===== src/rtl/multicycle_ctrl.sv =====
// ---------------------------------------------------------------------------
// multicycle_ctrl
//
// Sequencing controller for a multi-cycle MIPS-subset datapath
// (addu, subu, ori, lw, sw, beq, lui, jal, jr, nop). A FETCH / DECODE /
// EXEC / MEM / WB state machine shares one ALU, one memory port and the
// register-file write port across cycles. It decodes the IR opcode and
// funct fields and drives every datapath enable and mux select.
//
// Ports
//   clk          in   system clock, rising edge
//   reset_n      in   asynchronous active-low reset
//   op_code[5:0] in   IR[31:26]
//   funct[5:0]   in   IR[5:0]
//   alu_is0      in   ALU result is zero (used by beq in EXEC)
//   mem_ready    in   data memory completes the access this cycle
//   ir_we/pc_we  out  IR load / PC load
//   npc_op[2:0]  out  000 PC+4, 001 branch, 010 jal target, 011 jr
//   alu_op[2:0]  out  000 add, 001 sub, 010 or
//   ext_op[1:0]  out  00 zero, 01 sign, 10 lui
//   grf_we/DM_we out  register-file write / data-memory write
//   mux_grf_a3   out  00 rd, 01 rt, 10 $31
//   mux_grf_wd   out  000 ALUOut, 001 MDR, 010 ext, 011 PC
//   mux_alu_in2  out  00 rt data, 01 ext
//   state[2:0]   out  FETCH 0, DECODE 1, EXEC 2, MEM 3, WB 4
//   instr_done   out  pulse on the last cycle of each instruction
//   illegal      out  pulse in DECODE for an unrecognised encoding
//   instr_cnt    out  retired-instruction count (wraps)
// ---------------------------------------------------------------------------
module multicycle_ctrl (
  input  logic        clk,
  input  logic        reset_n,
  input  logic [5:0]  op_code,
  input  logic [5:0]  funct,
  input  logic        alu_is0,
  input  logic        mem_ready,
  output logic        ir_we,
  output logic        pc_we,
  output logic [2:0]  npc_op,
  output logic [2:0]  alu_op,
  output logic [1:0]  ext_op,
  output logic        grf_we,
  output logic        DM_we,
  output logic [1:0]  mux_grf_a3,
  output logic [2:0]  mux_grf_wd,
  output logic [1:0]  mux_alu_in2,
  output logic [2:0]  state,
  output logic        instr_done,
  output logic        illegal,
  output logic [31:0] instr_cnt
);

  localparam logic [2:0] S_FETCH  = 3'd0;
  localparam logic [2:0] S_DECODE = 3'd1;
  localparam logic [2:0] S_EXEC   = 3'd2;
  localparam logic [2:0] S_MEM    = 3'd3;
  localparam logic [2:0] S_WB     = 3'd4;

  logic [2:0]  r_state;
  logic [2:0]  w_next;
  logic [31:0] r_instr_cnt;

  // Instruction decode
  logic w_rtype, w_addu, w_subu, w_nop, w_jr;
  logic w_ori, w_lw, w_sw, w_beq, w_lui, w_jal, w_legal;

  assign w_rtype = (op_code == 6'h00);
  assign w_addu  = w_rtype && (funct == 6'h21);
  assign w_subu  = w_rtype && (funct == 6'h23);
  assign w_nop   = w_rtype && (funct == 6'h00);
  assign w_jr    = w_rtype && (funct == 6'h08);
  assign w_ori   = (op_code == 6'h0d);
  assign w_lw    = (op_code == 6'h23);
  assign w_sw    = (op_code == 6'h2b);
  assign w_beq   = (op_code == 6'h04);
  assign w_lui   = (op_code == 6'h0f);
  assign w_jal   = (op_code == 6'h03);
  assign w_legal = w_addu | w_subu | w_nop | w_jr | w_ori | w_lw |
                   w_sw | w_beq | w_lui | w_jal;

  // State register
  always_ff @(posedge clk or negedge reset_n) begin
    if (!reset_n) r_state <= S_FETCH;
    else          r_state <= w_next;
  end

  // Next-state logic
  always_comb begin
    w_next = S_FETCH;
    case (r_state)
      S_FETCH:  w_next = S_DECODE;
      S_DECODE: begin
        if (w_jal || w_jr || w_nop || !w_legal) w_next = S_FETCH;
        else                                     w_next = S_EXEC;
      end
      S_EXEC: begin
        if (w_lw || w_sw)                          w_next = S_MEM;
        else if (w_addu || w_subu || w_ori || w_lui) w_next = S_WB;
        else                                         w_next = S_FETCH;
      end
      S_MEM: begin
        if (!mem_ready) w_next = S_MEM;
        else if (w_lw)  w_next = S_WB;
        else            w_next = S_FETCH;
      end
      default: w_next = S_FETCH;
    endcase
  end

  // Output logic (enables are gated by reset further below)
  logic w_ir_we, w_pc_we, w_grf_we, w_dm_we, w_done, w_illegal;

  always_comb begin
    w_ir_we     = 1'b0;
    w_pc_we     = 1'b0;
    w_grf_we    = 1'b0;
    w_dm_we     = 1'b0;
    w_done      = 1'b0;
    w_illegal   = 1'b0;
    npc_op      = 3'b000;
    alu_op      = 3'b000;
    ext_op      = 2'b00;
    mux_grf_a3  = 2'b00;
    mux_grf_wd  = 3'b000;
    mux_alu_in2 = 2'b00;
    case (r_state)
      S_FETCH: begin
        w_ir_we = 1'b1;
        w_pc_we = 1'b1;
      end
      S_DECODE: begin
        if (w_jal) begin
          // PC already holds PC+4, so it is the link value written to $31
          w_pc_we    = 1'b1;
          npc_op     = 3'b010;
          w_grf_we   = 1'b1;
          mux_grf_a3 = 2'b10;
          mux_grf_wd = 3'b011;
          w_done     = 1'b1;
        end else if (w_jr) begin
          w_pc_we = 1'b1;
          npc_op  = 3'b011;
          w_done  = 1'b1;
        end else if (w_nop) begin
          w_done = 1'b1;
        end else if (!w_legal) begin
          w_illegal = 1'b1;
          w_done    = 1'b1;
        end
      end
      S_EXEC: begin
        if (w_subu || w_beq) alu_op = 3'b001;
        else if (w_ori)      alu_op = 3'b010;
        if (w_ori || w_lw || w_sw) mux_alu_in2 = 2'b01;
        if (w_lw || w_sw || w_beq) ext_op = 2'b01;
        else if (w_lui)            ext_op = 2'b10;
        if (w_beq) begin
          w_pc_we = alu_is0;
          npc_op  = 3'b001;
          w_done  = 1'b1;
        end
      end
      S_MEM: begin
        // Write is held until the memory accepts it
        if (w_sw) begin
          w_dm_we = 1'b1;
          w_done  = mem_ready;
        end
      end
      S_WB: begin
        w_grf_we = 1'b1;
        w_done   = 1'b1;
        if (w_ori || w_lw || w_lui) mux_grf_a3 = 2'b01;
        if (w_lw)       mux_grf_wd = 3'b001;
        else if (w_lui) mux_grf_wd = 3'b010;
      end
      default: ;
    endcase
  end

  // Reset must silence every enable at once, even though FETCH is the
  // reset state and would otherwise raise ir_we/pc_we.
  assign ir_we      = w_ir_we   & reset_n;
  assign pc_we      = w_pc_we   & reset_n;
  assign grf_we     = w_grf_we  & reset_n;
  assign DM_we      = w_dm_we   & reset_n;
  assign instr_done = w_done    & reset_n;
  assign illegal    = w_illegal & reset_n;

  // Retired-instruction counter
  always_ff @(posedge clk or negedge reset_n) begin
    if (!reset_n)    r_instr_cnt <= 32'd0;
    else if (w_done) r_instr_cnt <= r_instr_cnt + 32'd1;
  end

  assign state     = r_state;
  assign instr_cnt = r_instr_cnt;

endmodule


===== config.mk =====
export PLATFORM = ihp-sg13g2
export DESIGN_NAME = multicycle_ctrl
export DESIGN_NICKNAME = d
export VERILOG_FILES = /design/src/rtl/multicycle_ctrl.sv
export SDC_FILE = /design/constraint.sdc
export NUM_CORES = 1
export LEC_CHECK = 0
export BUFFER_PORTS_ARGS = -buffer_cell sg13g2_buf_4
export CAP_MARGIN = 0
export CORE_MARGIN = 20
export CORE_UTILIZATION = 38
export DETAILED_ROUTE_END_ITERATION = 16
export SYNTH_ARGS = -nofsm -noshare
export SYNTH_HDL_FRONTEND = slang
export SYNTH_SLANG_ARGS = --single-unit

===== constraint.sdc =====
create_clock -name clk -period 1.8 [get_ports clk]
set_clock_uncertainty 0.2 [all_clocks]
set_input_delay 0 -clock clk [delete_from_list [all_inputs] [get_ports clk]]
set_output_delay 0 -clock clk [all_outputs]
set_load 0.005 [all_outputs]

===== ihp-sg13g2_excerpts/config.mk =====
# Excerpt of ihp-sg13g2/config.mk
# A value set with ?= is a default, which the design's own settings replace.
export DONT_USE_CELLS += \
sg13g2_lgcp_1 \
sg13g2_sighold \
sg13g2_slgcp_1 \
sg13g2_dfrbp_2
export IO_PLACER_V ?= Metal2
export IO_PLACER_H ?= Metal3
export MIN_ROUTING_LAYER    ?= Metal2
export MAX_ROUTING_LAYER    ?= Metal5

===== ihp-sg13g2_excerpts/tech.lef =====
# Excerpt of ihp-sg13g2/lef/sg13g2_tech.lef
LAYER Metal1
  TYPE ROUTING ;
  DIRECTION HORIZONTAL ;
  PITCH 0.42 ;
  WIDTH 0.16 ;
END Metal1
LAYER Metal2
  TYPE ROUTING ;
  DIRECTION VERTICAL ;
  PITCH 0.48 ;
  WIDTH 0.20 ;
END Metal2
LAYER Metal3
  TYPE ROUTING ;
  DIRECTION HORIZONTAL ;
  PITCH 0.42 ;
  WIDTH 0.20 ;
END Metal3
LAYER Metal4
  TYPE ROUTING ;
  DIRECTION VERTICAL ;
  PITCH 0.48 ;
  WIDTH 0.20 ;
END Metal4
LAYER Metal5
  TYPE ROUTING ;
  DIRECTION HORIZONTAL ;
  PITCH 0.42 ;
  WIDTH 0.20 ;
END Metal5
# Excerpt of ihp-sg13g2/lef/sg13g2_stdcell.lef
SITE CoreSite
  CLASS CORE ;
  SIZE 0.48 BY 3.78 ;
END CoreSite

===== ihp-sg13g2_excerpts/setRC.tcl =====
# Excerpt of ihp-sg13g2/setRC.tcl
# kohm/um and pF/um, for estimates until the routed wires are extracted.
set_layer_rc -layer Metal2 -resistance 2.53519E-03 -capacitance 1.69121E-04
set_layer_rc -layer Metal3 -resistance 1.54329E-03 -capacitance 1.82832E-04
set_layer_rc -layer Metal4 -resistance 6.31424E-04 -capacitance 1.66454E-04
set_layer_rc -layer Metal5 -resistance 6.84051E-04 -capacitance 8.57431E-05
set_wire_rc -signal -resistance 2.07259E-03 -capacitance 1.73072E-04
set_wire_rc -clock -resistance 2.48603E-03 -capacitance 1.44812E-04

===== ihp-sg13g2_excerpts/cells.lib =====
/* Excerpt of the cell library that the flow read, with its values unchanged. Cells: for some kinds
   of gate, the type with the most instances after synthesis (run 1). Some cells of the worst setup
   path after synthesis (run 1) are included. Some of that path's arcs have their delay table, with
   only the index points near the path's slews and loads. Where several tables fit an arc's edges,
   the slowest sets its delay; tables that set no delay on this path are left out. Everything else
   is left out. */
/* ihp-sg13g2/lib/sg13g2_stdcell_typ_1p20V_25C.lib */
library (sg13g2_stdcell_typ_1p20V_25C) {
  delay_model : table_lookup;
  capacitive_load_unit (1,pf);
  leakage_power_unit : "1pW";
  time_unit : "1ns";
  voltage_unit : "1V";
  input_threshold_pct_fall : 50;
  input_threshold_pct_rise : 50;
  nom_temperature : 25;
  nom_voltage : 1.2;
  output_threshold_pct_fall : 50;
  output_threshold_pct_rise : 50;
  slew_lower_threshold_pct_fall : 20;
  slew_lower_threshold_pct_rise : 20;
  slew_upper_threshold_pct_fall : 80;
  slew_upper_threshold_pct_rise : 80;
  operating_conditions (sg13g2_stdcell_typ_1p20V_25C) {
    process : 1;
    temperature : 25;
    voltage : 1.2;
  }
  lu_table_template (TIMING_DELAY_7x7ds1) {
    variable_1 : input_net_transition;
    variable_2 : total_output_net_capacitance;
  }
  cell (sg13g2_and4_1) {
    area : 14.5152;
    pin (X) {
      direction : "output";
      function : "(A*B*C*D)";
      timing () {
        related_pin : "D";
        timing_sense : positive_unate;
        timing_type : combinational;
        cell_rise (TIMING_DELAY_7x7ds1) {
          index_1 ("0.0186, 0.0966, 0.174");
          index_2 ("0.001, 0.0234, 0.039");
          values ( \
            "0.139669, 0.222515, 0.268042", \
            "0.167619, 0.250848, 0.296248", \
            "0.188147, 0.272422, 0.317811" \
          );
        }
      }
    }
    pin (A) {
      direction : "input";
      capacitance : 0.00236977;
      rise_capacitance : 0.0023564;
      fall_capacitance : 0.00238314;
    }
    pin (B) {
      direction : "input";
      capacitance : 0.00249579;
      rise_capacitance : 0.00253026;
      fall_capacitance : 0.00246131;
    }
    pin (C) {
      direction : "input";
      capacitance : 0.00249119;
      rise_capacitance : 0.00253497;
      fall_capacitance : 0.00244741;
    }
    pin (D) {
      direction : "input";
      capacitance : 0.00249915;
      rise_capacitance : 0.00255237;
      fall_capacitance : 0.00244592;
    }
  }
  cell (sg13g2_dfrbpq_1) {
    area : 48.9888;
    cell_leakage_power : 510.516;
    pin (Q) {
      direction : "output";
      function : "IQ";
      timing () {
        related_pin : "CLK";
        timing_sense : non_unate;
        timing_type : rising_edge;
        cell_rise (TIMING_DELAY_7x7ds1) {
          index_1 ("0.0186, 0.0966");
          index_2 ("0.001, 0.0234");
          values ( \
            "0.156312, 0.221556", \
            "0.193883, 0.259702" \
          );
        }
      }
    }
    pin (CLK) {
      direction : "input";
      capacitance : 0.00276968;
      rise_capacitance : 0.00296935;
      fall_capacitance : 0.00253673;
    }
    pin (D) {
      direction : "input";
      capacitance : 0.00141962;
      rise_capacitance : 0.00140953;
      fall_capacitance : 0.00142972;
    }
    pin (RESET_B) {
      direction : "input";
      capacitance : 0.00508666;
      rise_capacitance : 0.00509659;
      fall_capacitance : 0.00507838;
    }
    ff (IQ,IQN) {
      clear : "RESET_B'";
      clocked_on : "CLK";
      next_state : "D";
    }
  }
  cell (sg13g2_inv_1) {
    area : 5.4432;
    cell_leakage_power : 63.0032;
    pin (Y) {
      direction : "output";
      function : "!(A)";
    }
    pin (A) {
      direction : "input";
      capacitance : 0.00286745;
      rise_capacitance : 0.0029192;
      fall_capacitance : 0.00281571;
    }
  }
  cell (sg13g2_nand4_1) {
    area : 10.8864;
    cell_leakage_power : 91.5718;
    pin (Y) {
      direction : "output";
      function : "!(A*B*C*D)";
      timing () {
        related_pin : "D";
        timing_sense : negative_unate;
        timing_type : combinational;
        cell_fall (TIMING_DELAY_7x7ds1) {
          index_1 ("0.0186, 0.0966, 0.174");
          index_2 ("0.001, 0.0234, 0.039");
          values ( \
            "0.0829563, 0.26089, 0.383439", \
            "0.108794, 0.289985, 0.412895", \
            "0.1265, 0.313436, 0.436884" \
          );
        }
      }
    }
    pin (A) {
      direction : "input";
      capacitance : 0.00287103;
      rise_capacitance : 0.00290247;
      fall_capacitance : 0.00283958;
    }
    pin (B) {
      direction : "input";
      capacitance : 0.00301034;
      rise_capacitance : 0.00310698;
      fall_capacitance : 0.00291369;
    }
    pin (C) {
      direction : "input";
      capacitance : 0.00302907;
      rise_capacitance : 0.00313842;
      fall_capacitance : 0.00291972;
    }
    pin (D) {
      direction : "input";
      capacitance : 0.00299934;
      rise_capacitance : 0.00312127;
      fall_capacitance : 0.00287742;
    }
  }
  cell (sg13g2_nor2_1) {
    area : 7.2576;
    cell_leakage_power : 82.9235;
    pin (Y) {
      direction : "output";
      function : "!(A+B)";
    }
    pin (A) {
      direction : "input";
      capacitance : 0.00304068;
      rise_capacitance : 0.00301218;
      fall_capacitance : 0.00306918;
    }
    pin (B) {
      direction : "input";
      capacitance : 0.00291906;
      rise_capacitance : 0.00299277;
      fall_capacitance : 0.00284534;
    }
  }
  cell (sg13g2_nor4_1) {
    area : 10.8864;
    pin (Y) {
      direction : "output";
      function : "!(A+B+C+D)";
      timing () {
        related_pin : "C";
        timing_sense : negative_unate;
        timing_type : combinational;
        cell_rise (TIMING_DELAY_7x7ds1) {
          index_1 ("0.0186, 0.0966");
          index_2 ("0.001, 0.0234, 0.039");
          values ( \
            "0.0976314, 0.364548, 0.54786", \
            "0.121566, 0.390387, 0.574334" \
          );
        }
      }
    }
    pin (A) {
      direction : "input";
      capacitance : 0.00298675;
      rise_capacitance : 0.0029524;
      fall_capacitance : 0.00302109;
    }
    pin (B) {
      direction : "input";
      capacitance : 0.003003;
      rise_capacitance : 0.00299387;
      fall_capacitance : 0.00301212;
    }
    pin (C) {
      direction : "input";
      capacitance : 0.00297233;
      rise_capacitance : 0.00298617;
      fall_capacitance : 0.00295848;
    }
    pin (D) {
      direction : "input";
      capacitance : 0.00283259;
      rise_capacitance : 0.00292446;
      fall_capacitance : 0.00274073;
    }
  }
  cell (sg13g2_xnor2_1) {
    area : 14.5152;
    cell_leakage_power : 194.767;
    pin (Y) {
      direction : "output";
      function : "!(A^B)";
    }
    pin (A) {
      direction : "input";
      capacitance : 0.00562179;
      rise_capacitance : 0.00565498;
      fall_capacitance : 0.0055886;
    }
    pin (B) {
      direction : "input";
      capacitance : 0.00508831;
      rise_capacitance : 0.00510961;
      fall_capacitance : 0.00506701;
    }
  }
  cell (sg13g2_xor2_1) {
    area : 14.5152;
    pin (X) {
      direction : "output";
      function : "(A^B)";
      timing () {
        related_pin : "B";
        timing_sense : positive_unate;
        timing_type : combinational;
        when : "!A";
        cell_rise (TIMING_DELAY_7x7ds1) {
          index_1 ("0.0186, 0.0966, 0.174");
          index_2 ("0.001, 0.0234");
          values ( \
            "0.0748588, 0.203347", \
            "0.106176, 0.236836", \
            "0.127468, 0.258204" \
          );
        }
      }
    }
    pin (A) {
      direction : "input";
      capacitance : 0.00574527;
      rise_capacitance : 0.00581365;
      fall_capacitance : 0.00567688;
    }
    pin (B) {
      direction : "input";
      capacitance : 0.00513561;
      rise_capacitance : 0.00521677;
      fall_capacitance : 0.00505445;
    }
  }
}

Word level (Yosys, flattened, before mapping)
Index checks and enable logic that the tools add are counted.
{ "op_classes": {"add_sub_neg": 1, "multipliers": 0, "div_mod_pow": 0, "n_lt_le_gt_ge": 0, "n_eq_ne": 13, "shifts": 0, "muxes": 45, "bitwise_logic": 15, "n_reduce_logical": 20} }
{ "op_table": {"columns": ["op", "n"], "rows": [
  ["32-bit by 1-bit adder with 32-bit output, second input constant", 1],
  ["2-bit 2-to-1 mux", 13],
  ["6-bit equality test, second input constant", 4],
  ["1-bit 2-to-1 mux", 21],
  ["6-bit by 4-bit equality test with 1-bit output, second input constant", 3],
  ["6-bit logical NOT", 2],
  ["1-bit logical OR", 12],
  ["3-bit 2-to-1 mux", 4],
  ["2-bit case mux with 2 select lines", 3],
  ["3-bit case mux with 4 select lines", 1],
  ["1-bit OR", 9],
  ["1-bit AND", 6],
  ["3-bit by 2-bit equality test with 1-bit output, second input constant", 2],
  ["6-bit by 2-bit equality test with 1-bit output, second input constant", 1],
  ["6-bit by 3-bit equality test with 1-bit output, second input constant", 1],
  ["1-bit logical AND", 4],
  ["1-bit case mux with 4 select lines", 1],
  ["3-bit by 1-bit equality test with 1-bit output, second input constant", 1],
  ["3-bit equality test, second input constant", 1],
  ["3-bit logical NOT", 1],
  ["1-bit case mux with 3 select lines", 1],
  ["1-bit case mux with 2 select lines", 1],
  ["1-bit logical NOT", 1]
]} }
{ "word_totals": {"register_bits": 35, "latchBits": 0, "ramBits": 0, "romBits": 0, "in_bits": 16, "word_cells": 96, "mem_count": 0} }

Depth between registers and ports, before layout
Gate-level depths: netlist (run 1).
{ "depth": {"depth_word": 17, "ltp_mapped": 8, "mapped_depth_nobuf": 7} }

Worst setup path after synthesis (run 1)
No wires, ideal clock.
{ "synth_path": {"path_kind": "register to register", "from": "reg r_instr_cnt[18], in the netlist instr_cnt[18]", "to": "reg r_instr_cnt[31], in the netlist instr_cnt[31]", "arrival_ns": 1.126, "required_ns": 1.476, "path_slack_ns": 0.350, "path_stages_with_launch": 7, "path_buffers": 0, "synth_period_minus_slack_ns": 1.450, "cell_sequence": "dfrbpq_1 > and4_1 > and4_1 > nand4_1 > or2_1 > nor4_1 > xor2_1"} }
{ "synth_via": {"elab_chain_len": 1} }
{ "synth_rtl": {"columns": ["item", "line", "text"], "rows": [
  ["start, declared", "61", "logic [31:0] r_instr_cnt;"],
  ["start signal, assigned", "193", "else if (w_done) r_instr_cnt <= r_instr_cnt + 32'd1;"],
  ["32-bit by 1-bit adder with 32-bit output", "193", null]
]} }
No other way between the ends.
A chain may end at the register's enable or synchronous reset.

Worst setup path after layout (run 1)
{ "layout_path": {"from": "reg r_state[0], in the netlist state[0]", "to": "reg r_state[2], in the netlist state[2]"} }
{ "layout_via": {"elab_chain_len": 2, "word_cells_on_any_way": 5, "classes_between": "eq/ne (3); mux (1); reduce/logical (1)"} }
{ "layout_rtl": {"columns": ["item", "line", "text"], "rows": [
  ["start, declared", "59", "logic [2:0] r_state;"],
  ["start signal, assigned", "84", "else r_state <= w_next;"],
  ["3-bit by 2-bit equality test with 1-bit output, or another cell as far along", "90", "case (r_state)"],
  ["3-bit case mux with 4 select lines *", "90", null],
  ["net w_next[2]", "60", "logic [2:0] w_next;"]
]} }
The timed path passes the listed nets; every way through them passes the cells marked *.

Cells and area after synthesis (run 1), for the excerpt's cell types
{ "synth_cells_by_type": {"columns": ["lib_cell", "n", "area_um2"], "rows": [
  ["dfrbpq_1", 35, 1714.6],
  ["xnor2_1", 24, 348.4],
  ["nand4_1", 17, 185.1],
  ["nor2_1", 12, 87.1],
  ["inv_1", 10, 54.4],
  ["xor2_1", 8, 116.1],
  ["nor4_1", 6, 65.3],
  ["and4_1", 4, 58.1],
  ["other types (25)", 109, 1099.5],
  ["total", 225, 3728.6]
]} }

Slew, load and delay along the worst setup path after synthesis (run 1)
No wires, ideal clock.
{ "synth_path_start": {"path_kind": "register to register", "launch_clk_at_ns": 0.0000} }
{ "synth_arcs": {"columns": ["lib_cell", "pins", "edges", "input_slew_ns", "fanout", "output_load_pF", "arc_delay_ns"], "rows": [
  ["dfrbpq_1", "CLK to Q", "rise to rise", 0.0000, 5, 0.0194, 0.2008],
  ["and4_1", "B to X", "rise to rise", 0.0878, 5, 0.0150, 0.2061],
  ["and4_1", "D to X", "rise to rise", 0.0851, 4, 0.0125, 0.2061],
  ["nand4_1", "D to Y", "rise to fall", 0.0754, 1, 0.0022, 0.1118],
  ["or2_1", "B to X", "fall to fall", 0.0752, 2, 0.0057, 0.1229],
  ["nor4_1", "C to Y", "fall to rise", 0.0378, 1, 0.0052, 0.1539],
  ["xor2_1", "B to X", "rise to rise", 0.1538, 1, 0.0014, 0.1243]
]} }
{ "synth_capture": {"arrival_ns": 1.1259, "required_ns": 1.4760, "path_slack_ns": 0.3501} }

==> results.md, run 1 <==
* CTS buffer count at 9
* Synth cell types at 33
* Logic pwr share at approximately a quarter
* Internal power at 1.65 mW
* Final Cycle Share at 93.2%
* Worst-path clk slew at 40 ps
* Num rows at 25
* Clk pwr share at 17.4%
* Die width at 139 um
* CTS tree: built
* Area Growth Syn to Fin at 36.1%
* Seq pwr share at 57.8%
* DRT Metal2 WL at 4.15 mm
* Finish-stage setup viols at 0
* Critical-path cell list: buf_4 > nand4_1 > dlygate4sd3_1 > o21ai_1 > dlygate4sd3_1 > nor2b_1
* Grt ovf at 0
* Synthesized instance count at around 230
* Largest stage delay on the critical path at 400 ps
* Max_slew headroom at approximately nine tenths
* Pre-CTS WS at ~140 ps
* Drt initial violations at 99
* Top-Level Pins at a little over 70
* Initial antenna violation count at 0
* Die H at ~140 um
* Max Cap Viol at 0
* WL final at 8.35 mm
* Post-route ant nets at 0
* Setup CP Type: flop to flop
* NetSw at 511 uW
* Fin. max-slew vios at 0
* Starting density of the core at 39.9%
* Core ar. at 9340 um2
* CP most frequent cell: dlygate4sd3_1
* Vias in the first global route at between 1500 and 2000
* Required @ worst endpoint at around 1700 ps
* H-tree Lvls at 3
* Power Dens Cells at 426 nW/um2
* Pins over their fanout limit at 0
* Static Leak at 300 nW
* Tmin final at about 1700 ps
* Final Hold Viols at 0
* Average size of a mapped cell at 16.6 um2
* Hpwl dp at 6.78 mm
* Die Footprint at 19300 um2
* RSZ-0062 raised after global routing: no
* CP Max Fanout at 8
* DR vias at 1909
* Synthesized flop and latch total at 35
* Fmax at 596 MHz
* Design area at between 5000 and 6000 um2
* Min-Delay Path Class: primary input to output pin
* Final worst slack at around 120 ps
* Arrival @ worst endpoint at 1580 ps
* Routed len/inst at 25.4 um
* Pin count of the biggest net entering global routing at 9
* Metal3 WL at 4.05 mm
* Run status: complete, no violations
* Seq/Total Area, Yosys at 46.0%
* CP Launch Type: flop
* Synth warnings at 1
* Worst slew pin tran at 269 ps
* CP Buf/Inv Count at 3
* DRT Pass-1 Iters at 4
* Final setup TNS at 0 ps
* VDD IR-drop max at just over 4 mV
* Placed cell area at 4770 um2
* Clk Tree Root Cell: buf_4
* Crit-path slowest cell: dlygate4sd3_1
* PortBufs at 67
* GRT Total Usage at 6.13%
* Leading cell types in the layout, fill and taps excluded: buf_4, dfrbpq_1, xnor2_1, buf_1, nand4_1
* Max Root-Sink Buffers at 2
* Commonest non-fill, non-tap cell in the layout: buf_4
* Fraction of layout cells with a size suffix above 1 at about 28%
* Worst-Skew Late Latency at 220 ps
* Net Sw Frac at a little under a quarter
* DRC viols at 0
* Nature of the critical path endpoint: flop
* Synthesized area at 3730 um2
* GP Congestion at 0.575
* Global-route wire length before repair at roughly 13 mm
* TAP cells at 0
* Clk sinks at 35
* Metal4 routed WL at 148 um
* N_diodes at 0
* Crit-path leading delay family: buffers and inverters
* Reg-to-reg slack, setup at 120 ps
* Hold_ws at 13.4 ps
* Via density at between 5 and 6
* Final nets at between 300 and 400
## cell usage after synthesis, drive strengths merged
master   n  share of area (%)
dfrbpq  35                 46
xnor2   24                9.3
nand4   17                5.0
nand3   16                3.9
nand2   14                2.8
nor2    14                2.9
nor3    12                3.1
buf     11                2.9
inv     10                1.5
nor4    10                4.1
and2     9                2.2
xor2     8                3.1
a21oi    7                1.7
o21ai    6                1.5
and4     5                2.0
nand2b   5                1.2
or2      5                1.3
a21o     3                1.0
a221oi   3                1.2
and3     3                1.0
nand3b   3                1.0
nor2b    3               0.73
or3      1               0.39
tielo    1               0.19
## stage by stage
stage	util, %	std cells	total power [mW]
global placement	51.0	305	1.74
finish	54.3	329	2.16
detailed placement	51.0	305	1.76
global route	54.3	329	2.28
CTS	53.9	326	2.15
floorplan	-	228	1.52
## logic make-up (layout without fill, tap and decap cells)
kind of cell    Yosys count  count (layout)  synth area share, %
other cells               1               4                0.195
flops                    35              35                 46.0
compound gates           19              19                 5.35
simple gates            117             117                 31.6
buf+inv                  21             122                 4.38
xor+xnor                 32              32                 12.5
## final cells by class
class | count | area (um2)
fillers | 532 | 4270
multi-input cells | 168 | 1840
flip-flops and latches | 35 | 1720
repair buffers | 98 | 1270
clock buffers | 9 | 131
inverters | 10 | 54.4
tie cells | 4 | 29.0
clock inverters | 5 | 27.2
## routing by layer
| metal | share of wire (%) | track usage, % |
|---|---|---|
| Metal3 | 48 | 10.4 |
| Metal5 | 0 | 0 |
| Metal2 | 50 | 14.7 |
| Metal4 | 1.8 | 0 |
## power by group through the flow
stage / clock network (mW) / logic (mW) / registers (mW)
detailed placement: 0 / 0.496 / 1.26
floorplan: 0 / 0.280 / 1.24
finish: 0.377 / 0.535 / 1.25
global placement: 0 / 0.484 / 1.26
CTS: 0.386 / 0.519 / 1.25
global route: 0.419 / 0.592 / 1.27
## final timing paths
path | start | endpoint | depth (start not counted)
hold / removal | op_code[1] | alu_op[1] | 3
max in group asynchronous | reset_n | instr_cnt[3]$_DFFE_PN0P_ | 4
hold reg to reg | instr_cnt[4]$_DFFE_PN0P_ | instr_cnt[4]$_DFFE_PN0P_ | 1
setup / recovery | state[0]$_DFF_PN0_ | state[2]$_DFF_PN0_ | 6
min in group asynchronous | reset_n | instr_cnt[13]$_DFFE_PN0P_ | 2
setup reg to reg | state[0]$_DFF_PN0_ | state[2]$_DFF_PN0_ | 6
## worst min-delay path, delay by kind of cell
| kind | cells | cell delay [ps] |
|---|---|---|
| and+or+nand+nor | 1 | 60 |
| buffers and inverters | 2 | 150 |
## registers in the layout, indices dropped and copies added, names as in the netlist
register / count
instr_cnt: 32
state: 3
## what timing repair did
item	4_1_cts	5_1_grt
setup endpoints to repair	0	3
hold endpoints to repair	14	0
setup buffers	0	3
hold buffers	7	0
resized for setup	0	3
(Power assumes the default switching activity.)
==> inputs of run 2 (changes only) <==
--- a/config.mk
+++ b/config.mk
@@ -5,11 +5,11 @@
 export SDC_FILE = /design/constraint.sdc
 export NUM_CORES = 1
 export LEC_CHECK = 0
-export BUFFER_PORTS_ARGS = -buffer_cell sg13g2_buf_4
 export CAP_MARGIN = 0
 export CORE_MARGIN = 20
 export CORE_UTILIZATION = 38
 export DETAILED_ROUTE_END_ITERATION = 16
+export DONT_BUFFER_PORTS = 1
 export SYNTH_ARGS = -nofsm -noshare
 export SYNTH_HDL_FRONTEND = slang
 export SYNTH_SLANG_ARGS = --single-unit
==> constraint.sdc (replaced) <==
create_clock -name clk -period 1.8 [get_ports clk]
set_clock_uncertainty 0.2 [all_clocks]
set_input_delay 0.54 -clock clk [delete_from_list [all_inputs] [get_ports clk]]
set_output_delay 0.54 -clock clk [all_outputs]
set_load 0.005 [all_outputs]
==> results.md, run 2 (synthesis results as in run 1) <==
* Fin util at 48.4% (was 54.3%)
* Drt initial violations at 117 (was 99)
* RSZ-0062 raised after global routing: yes (was no)
* TAP cells at 0 (unchanged)
* CP Buf/Inv Count at 1 (was 3)
* Fraction of layout cells with a size suffix above 1 at 22.6% (was 27.7%)
* Final nets at 300 (was 342)
* CP Launch Type: primary input (was flop)
* Placed cell count at 258 (was 305)
* GRT Total Usage at 5.94% (was 6.13%)
* End of the worst register-to-register path: instr_cnt[19]$_DFFE_PN0P_ (was state[2]$_DFF_PN0_)
* Tmin final at 2030 ps (was 1680 ps)
* Violated checks: negative setup slack
* Max_slew headroom at 91.6% (was 89.3%)
* WL final at 8.43 mm (was 8.35 mm)
* Critical-path cell list: nand3b_1 > buf_1 > nor4_2 > a21o_1 > a221oi_1 > nor2_2 (was buf_4 > nand4_1 > dlygate4sd3_1 > o21ai_1 > dlygate4sd3_1 > nor2b_1)
* Run status: finished with violations (was complete, no violations)
* DRT Metal2 WL at 4.26 mm (was 4.15 mm)
* Area of the multi-input gates at 2000 um2 (was 1840 um2)
* Min-Delay Endpoint: instr_cnt[28]$_DFFE_PN0P_ (was alu_op[1])
* Max Cap Viol at 0 (unchanged)
* Hpwl dp at 6.27 mm (was 6.78 mm)
* Fin. max-slew vios at 0 (unchanged)
* Non-filler cells, final at 287 (was 329)
* Hold path start: instr_cnt[28]$_DFFE_PN0P_ (was op_code[1])
* Via density at 6.44 (was 5.80)
* Clk sinks at 35 (unchanged)
* DRT Pass-1 Iters at 4 (unchanged)
* Clk Tree Root Cell: buf_4 (unchanged)
* Die H at 139 um (unchanged)
* CP Max Fanout at 9 (was 8)
* Final Cycle Share at 113% (was 93.2%)
* Reg-to-reg startpoint: state[0]$_DFF_PN0_ (unchanged)
* Area Growth Syn to Fin at 21.2% (was 36.1%)
* CTS tree: built (unchanged)
* Die width at 139 um (unchanged)
* Top-Level Pins at 72 (unchanged)
* Starting density of the core at 39.9% (unchanged)
* PortBufs at 0 (was 67)
* Arrival @ worst endpoint at 1290 ps (was 1580 ps)
* GP Congestion at 0.583 (was 0.575)
* Commonest non-fill, non-tap cell in the layout: buf_1 (was buf_4)
* VDD IR-drop max at 4.53 mV (was 4.09 mV)
* Reg-to-reg slack, setup at 100 ps (was 120 ps)
* Pins over their fanout limit at 0 (unchanged)
* Finish-stage setup viols at 38 (was 0)
* Fmax at 493 MHz (was 596 MHz)
* Worst slew pin tran at 210 ps (was 269 ps)
* Initial antenna violation count at 0 (unchanged)
* CTS buffer count at 9 (unchanged)
* Crit-path leading delay family: simple AND/OR/NAND/NOR gates (was buffers and inverters)
* H-tree Lvls at 3 (unchanged)
* Worst-Skew Late Latency at 220 ps (about the same)
* FF-to-FF path depth at 9 (was 6)
* Register area at 1720 um2 (unchanged)
* Core ar. at 9340 um2 (unchanged)
* Die Footprint at 19300 um2 (unchanged)
* Required @ worst endpoint at 1060 ps (was 1700 ps)
* Worst-path clk slew at 40 ps (about the same)
* Largest stage delay on the critical path at 170 ps (was 400 ps)
* N_diodes at 0 (unchanged)
* Grt ovf at 0 (unchanged)
* DR vias at 1847 (was 1909)
* Vias in the first global route at 1850 (was 1988)
* Metal3 WL at 3.95 mm (was 4.05 mm)
* Num rows at 25 (unchanged)
* Largest register FFs at 32 (unchanged)
* Max Root-Sink Buffers at 2 (unchanged)
* Min-Delay Path Class: flop to flop (was primary input to output pin)
* Pin count of the biggest net entering global routing at 39 (was 9)
* Final Hold Viols at 0 (unchanged)
* Hold Path Stages at 1 (was 3)
* Static Leak at 323 nW (was 300 nW)
* Nature of the critical path endpoint: output pin (was flop)
* # fillers at 547 (was 532)
* Metal4 routed WL at 223 um (was 148 um)
* Leading cell types in the layout, fill and taps excluded: buf_1, dfrbpq_1, xnor2_1, nand4_1, nand3_1 (was buf_4, dfrbpq_1, xnor2_1, buf_1, nand4_1)
* Crit-path slowest cell: nor4_2 (was dlygate4sd3_1)
* Power Dens Cells at 476 nW/um2 (was 426 nW/um2)
* Final worst slack at -230 ps (was 122 ps)
* Routed len/inst at 29.4 um (was 25.4 um)
* DRC viols at 0 (unchanged)
* Setup CP Type: primary input to output pin (was flop to flop)
* Global-route wire length before repair at 12.6 mm (was 13.2 mm)
* Post-route ant nets at 0 (unchanged)
-- run 2: cell types whose count changed in the layout (fill, tap and decap cells not counted), moves of 6 or more --
cell	change
buf_1	+19
buf_2	+7
buf_4	-68
buf_8	+6
dlygate4sd3_1	-7
nor2_1	-6
nor2_2	+6
nor3_1	-7
nor3_2	+7
-- run 2: worst max-delay path by stage --
| stage | endpoint | depth (start not counted) | slack, ps | from |
|---|---|---|---|---|
| after floorplan | instr_done | 6 | -270 | op_code[2] |
| after global placement | instr_cnt[26]$_DFFE_PN0P_ | 9 | -170 | op_code[2] |
| after detailed placement | instr_cnt[26]$_DFFE_PN0P_ | 9 | -190 | op_code[2] |
| after CTS | instr_done | 6 | -170 | op_code[2] |
| after global routing | instr_done | 6 | -270 | op_code[2] |
| final | instr_done | 6 | -230 | op_code[2] |
-- run 2: power by group --
group / switching [mW] / internal (mW)
combinational: 0.235 / 0.282
clock: 0.179 / 0.191
sequential: 0.0930 / 1.17
total: 0.507 / 1.65
-- run 2: routing by layer --
layer	part of all wire [%]	GRT usage [%]	vias to the layer above
Metal1	-	-	939
Metal2	50	14.2	862
Metal3	47	9.96	46
Metal4	2.6	0.0722	0
Metal5	0	0	-
-- run 2: per-stage QoR --
step | power (mW) | hold WS, ps | worst slack, ps | setup TNS (ps) | instance area, um2
global route | 2.26 | 123 | -267 | -4490 | 4520
CTS | 2.11 | 118 | -166 | -1360 | 4340
detailed placement | 1.71 | 105 | -193 | -5140 | 4030
floorplan | 1.52 | 63.5 | -274 | -447 | 3760
finish | 2.15 | 98.2 | -230 | -2810 | 4520
global placement | 1.71 | 102 | -171 | -3850 | 4030
-- run 2: repair_timing --
item,in CTS,in global routing
endpoints found under the setup margin,16,43
pin swaps,8,25
hold buffers,0,0
gates resized for setup,21,19
setup buffers,9,11
-- run 2: layout make-up --
type	instances	share of cell area [%]
tie	4	0.642
clock buffer	9	2.89
timing repair buffer	56	12.4
multi-input combinational	168	44.2
clock inverter	5	0.602
inverter	10	1.36
sequential	35	38.0
==> inputs of run 3 (changes only) <==
--- a/config.mk
+++ b/config.mk
@@ -5,11 +5,12 @@
 export SDC_FILE = /design/constraint.sdc
 export NUM_CORES = 1
 export LEC_CHECK = 0
-export CAP_MARGIN = 0
+export CAP_MARGIN = 20
 export CORE_MARGIN = 20
-export CORE_UTILIZATION = 38
+export CORE_UTILIZATION = 60
 export DETAILED_ROUTE_END_ITERATION = 16
 export DONT_BUFFER_PORTS = 1
+export PLACE_DENSITY = 0.79
 export SYNTH_ARGS = -nofsm -noshare
 export SYNTH_HDL_FRONTEND = slang
 export SYNTH_SLANG_ARGS = --single-unit
==> results.md, run 3 (synthesis results as in run 1) <==
* Grt ovf at 0 (unchanged)
* Power Dens Cells at 484 nW/um2 (was 476 nW/um2)
* Largest register FFs at 32 (unchanged)
* Min-Delay Path Class: flop to flop (unchanged)
* Top-Level Pins at 72 (unchanged)
* Nature of the critical path endpoint: output pin (unchanged)
* Arrival @ worst endpoint at 1300 ps (was 1290 ps)
* Final worst slack at -235 ps (was -230 ps)
* Setup CP Type: primary input to output pin (unchanged)
* Final Hold Viols at 0 (unchanged)
* Required @ worst endpoint at 1060 ps (about the same)
* DR vias at 1942 (was 1847)
* CP Max Fanout at 4 (was 9)
* H-tree Lvls at 3 (unchanged)
* FF-to-FF path depth at 9 (unchanged)
* Reg-to-reg startpoint: state[0]$_DFF_PN0_ (unchanged)
* Area Growth Syn to Fin at 19.7% (was 21.2%)
* Tot Pwr at 2.16 mW (was 2.15 mW)
* Max Root-Sink Buffers at 2 (unchanged)
* Commonest non-fill, non-tap cell in the layout: dfrbpq_1 (was buf_1)
* Routed len/inst at 31.0 um (was 29.4 um)
* Vias in the first global route at 1832 (was 1850)
* Fin. max-slew vios at 0 (unchanged)
* Post-route ant nets at 0 (unchanged)
* Core ar. at 5910 um2 (was 9340 um2)
* Initial antenna violation count at 0 (unchanged)
* Violated checks: negative setup slack (unchanged)
* DRC viols at 0 (unchanged)
* Setup crit end: pc_we (was instr_done)
* Crit path from: op_code[5] (was op_code[2])
* Placed cell count at 254 (was 258)
* Fraction of layout cells with a size suffix above 1 at 23.2% (was 22.6%)
* Tmin final at 2040 ps (was 2030 ps)
* VDD IR-drop max at 3.51 mV (was 4.53 mV)
* Die H at 119 um (was 139 um)
* Starting density of the core at 63.0% (was 39.9%)
* End of the worst register-to-register path: instr_cnt[22]$_DFFE_PN0P_ (was instr_cnt[19]$_DFFE_PN0P_)
* Worst-path clk slew at 40 ps (about the same)
* Clk sinks at 35 (unchanged)
* N_diodes at 0 (unchanged)
* WL final at 8.84 mm (was 8.43 mm)
* Final nets at 298 (was 300)
* Pre-CTS WS at -273 ps (was -193 ps)
* Pin count of the biggest net entering global routing at 39 (unchanged)
* Reg-to-reg slack, setup at 0 ps (was 100 ps)
* Leading cell types in the layout, fill and taps excluded: dfrbpq_1, buf_1, xnor2_1, nand4_1, nand3_1 (was buf_1, dfrbpq_1, xnor2_1, nand4_1, nand3_1)
* Global-route wire length before repair at 13.0 mm (was 12.6 mm)
* Hpwl dp at 6.37 mm (was 6.27 mm)
* Static Leak at 118 nW (was 323 nW)
* Die Footprint at 14100 um2 (was 19300 um2)
* GRT Total Usage at 8.42% (was 5.94%)
* Non-filler cells, final at 285 (was 287)
* CTS buffer count at 9 (unchanged)
* Pins over their fanout limit at 0 (unchanged)
* Worst-Skew Late Latency at 230 ps (was 220 ps)
* Max_slew headroom at 88.2% (was 91.6%)
* Worst slew pin tran at 297 ps (was 210 ps)
* CTS hold repair buffers at 0 (unchanged)
* Max Cap Viol at 0 (unchanged)
* CTS tree: built (unchanged)
* Via density at 6.81 (was 6.44)
* Die width at 119 um (was 139 um)
* Clk Tree Root Cell: buf_4 (unchanged)
* CP Launch Type: primary input (unchanged)
* Finish-stage setup viols at 36 (was 38)
* PortBufs at 0 (unchanged)
* Fmax at 491 MHz (was 493 MHz)
* Run status: finished with violations (unchanged)
* Final setup TNS at -2770 ps (was -2810 ps)
* TAP cells at 0 (unchanged)
* Final Cycle Share at 113% (about the same)
* Num rows at 20 (was 25)
* RSZ-0062 raised after global routing: yes (unchanged)
* Hold path start: instr_cnt[30]$_DFFE_PN0P_ (was instr_cnt[28]$_DFFE_PN0P_)
* Drt initial violations at 95 (was 117)
* DRT Pass-1 Iters at 4 (unchanged)
* GP Congestion at 0.570 (was 0.583)
==> run 3: changes by cell type in the layout (fill, tap and decap cells not counted), sizes merged <==
cell	previous run	this run
buf	65	63
==> run 3: stage by stage <==
| step | util [%] | instance area (um2) | hold WS [ps] |
|---|---|---|---|
| 2_1_floorplan | - | 3760 | 63.5 |
| 4_1_cts | 71.9 | 4250 | 114 |
| 3_3_place_gp | 66.7 | 3940 | 89.5 |
| 5_1_grt | 75.4 | 4460 | 124 |
| 3_5_place_dp | 66.7 | 3940 | 88.5 |
| 6_report | 75.4 | 4460 | 105 |
==> run 3: critical path: stages <==
cell     delay (ps)
nor3_2          160
nand4_1         140
buf_2           120
nor3_2           90
or2_1           130
a21oi_2          50
nor2_2           80
==> run 3: power breakdown <==
group          switching (mW)  internal (mW)
combinational           0.259          0.263
sequential             0.0816           1.17
clock                   0.192          0.191
total                   0.533           1.63
==> run 3: area by class of cell <==
cell class	instances	area, um2
Clock inverter	5	27.2
Inverter	10	58.1
Sequential cell	35	1710
Tie cell	4	29.0
Clock buffer	9	131
Multi-Input combinational cell	168	1980
Timing Repair Buffer	54	521
Fill cell	248	1450
==> run 3: repair_timing <==
action | 4_1_cts | 5_1_grt
gates resized for setup | 21 | 23
setup buffers | 11 | 15
pin swaps | 17 | 28
endpoints found under the setup margin | 17 | 44
==> run 3: worst min-delay path by stage <==
stage                           endpoint  cells past startpoint
3_5_place_dp   instr_cnt[31]$_DFFE_PN0P_                      1
2_1_floorplan  instr_cnt[31]$_DFFE_PN0P_                      1
3_3_place_gp   instr_cnt[31]$_DFFE_PN0P_                      1
6_report       instr_cnt[30]$_DFFE_PN0P_                      1
4_1_cts        instr_cnt[30]$_DFFE_PN0P_                      1
5_1_grt        instr_cnt[31]$_DFFE_PN0P_                      1
==> run 3: routing by layer <==
layer / vias up / GRT usage, % / part of all wire [%] / wire, um
Metal5: - / 0 / 0 / 0
Metal4: 0 / 0.477 / 5.9 / 524
Metal3: 86 / 11.1 / 40 / 3550
Metal2: 919 / 23.9 / 54 / 4760
Metal1: 937 / - / - / -
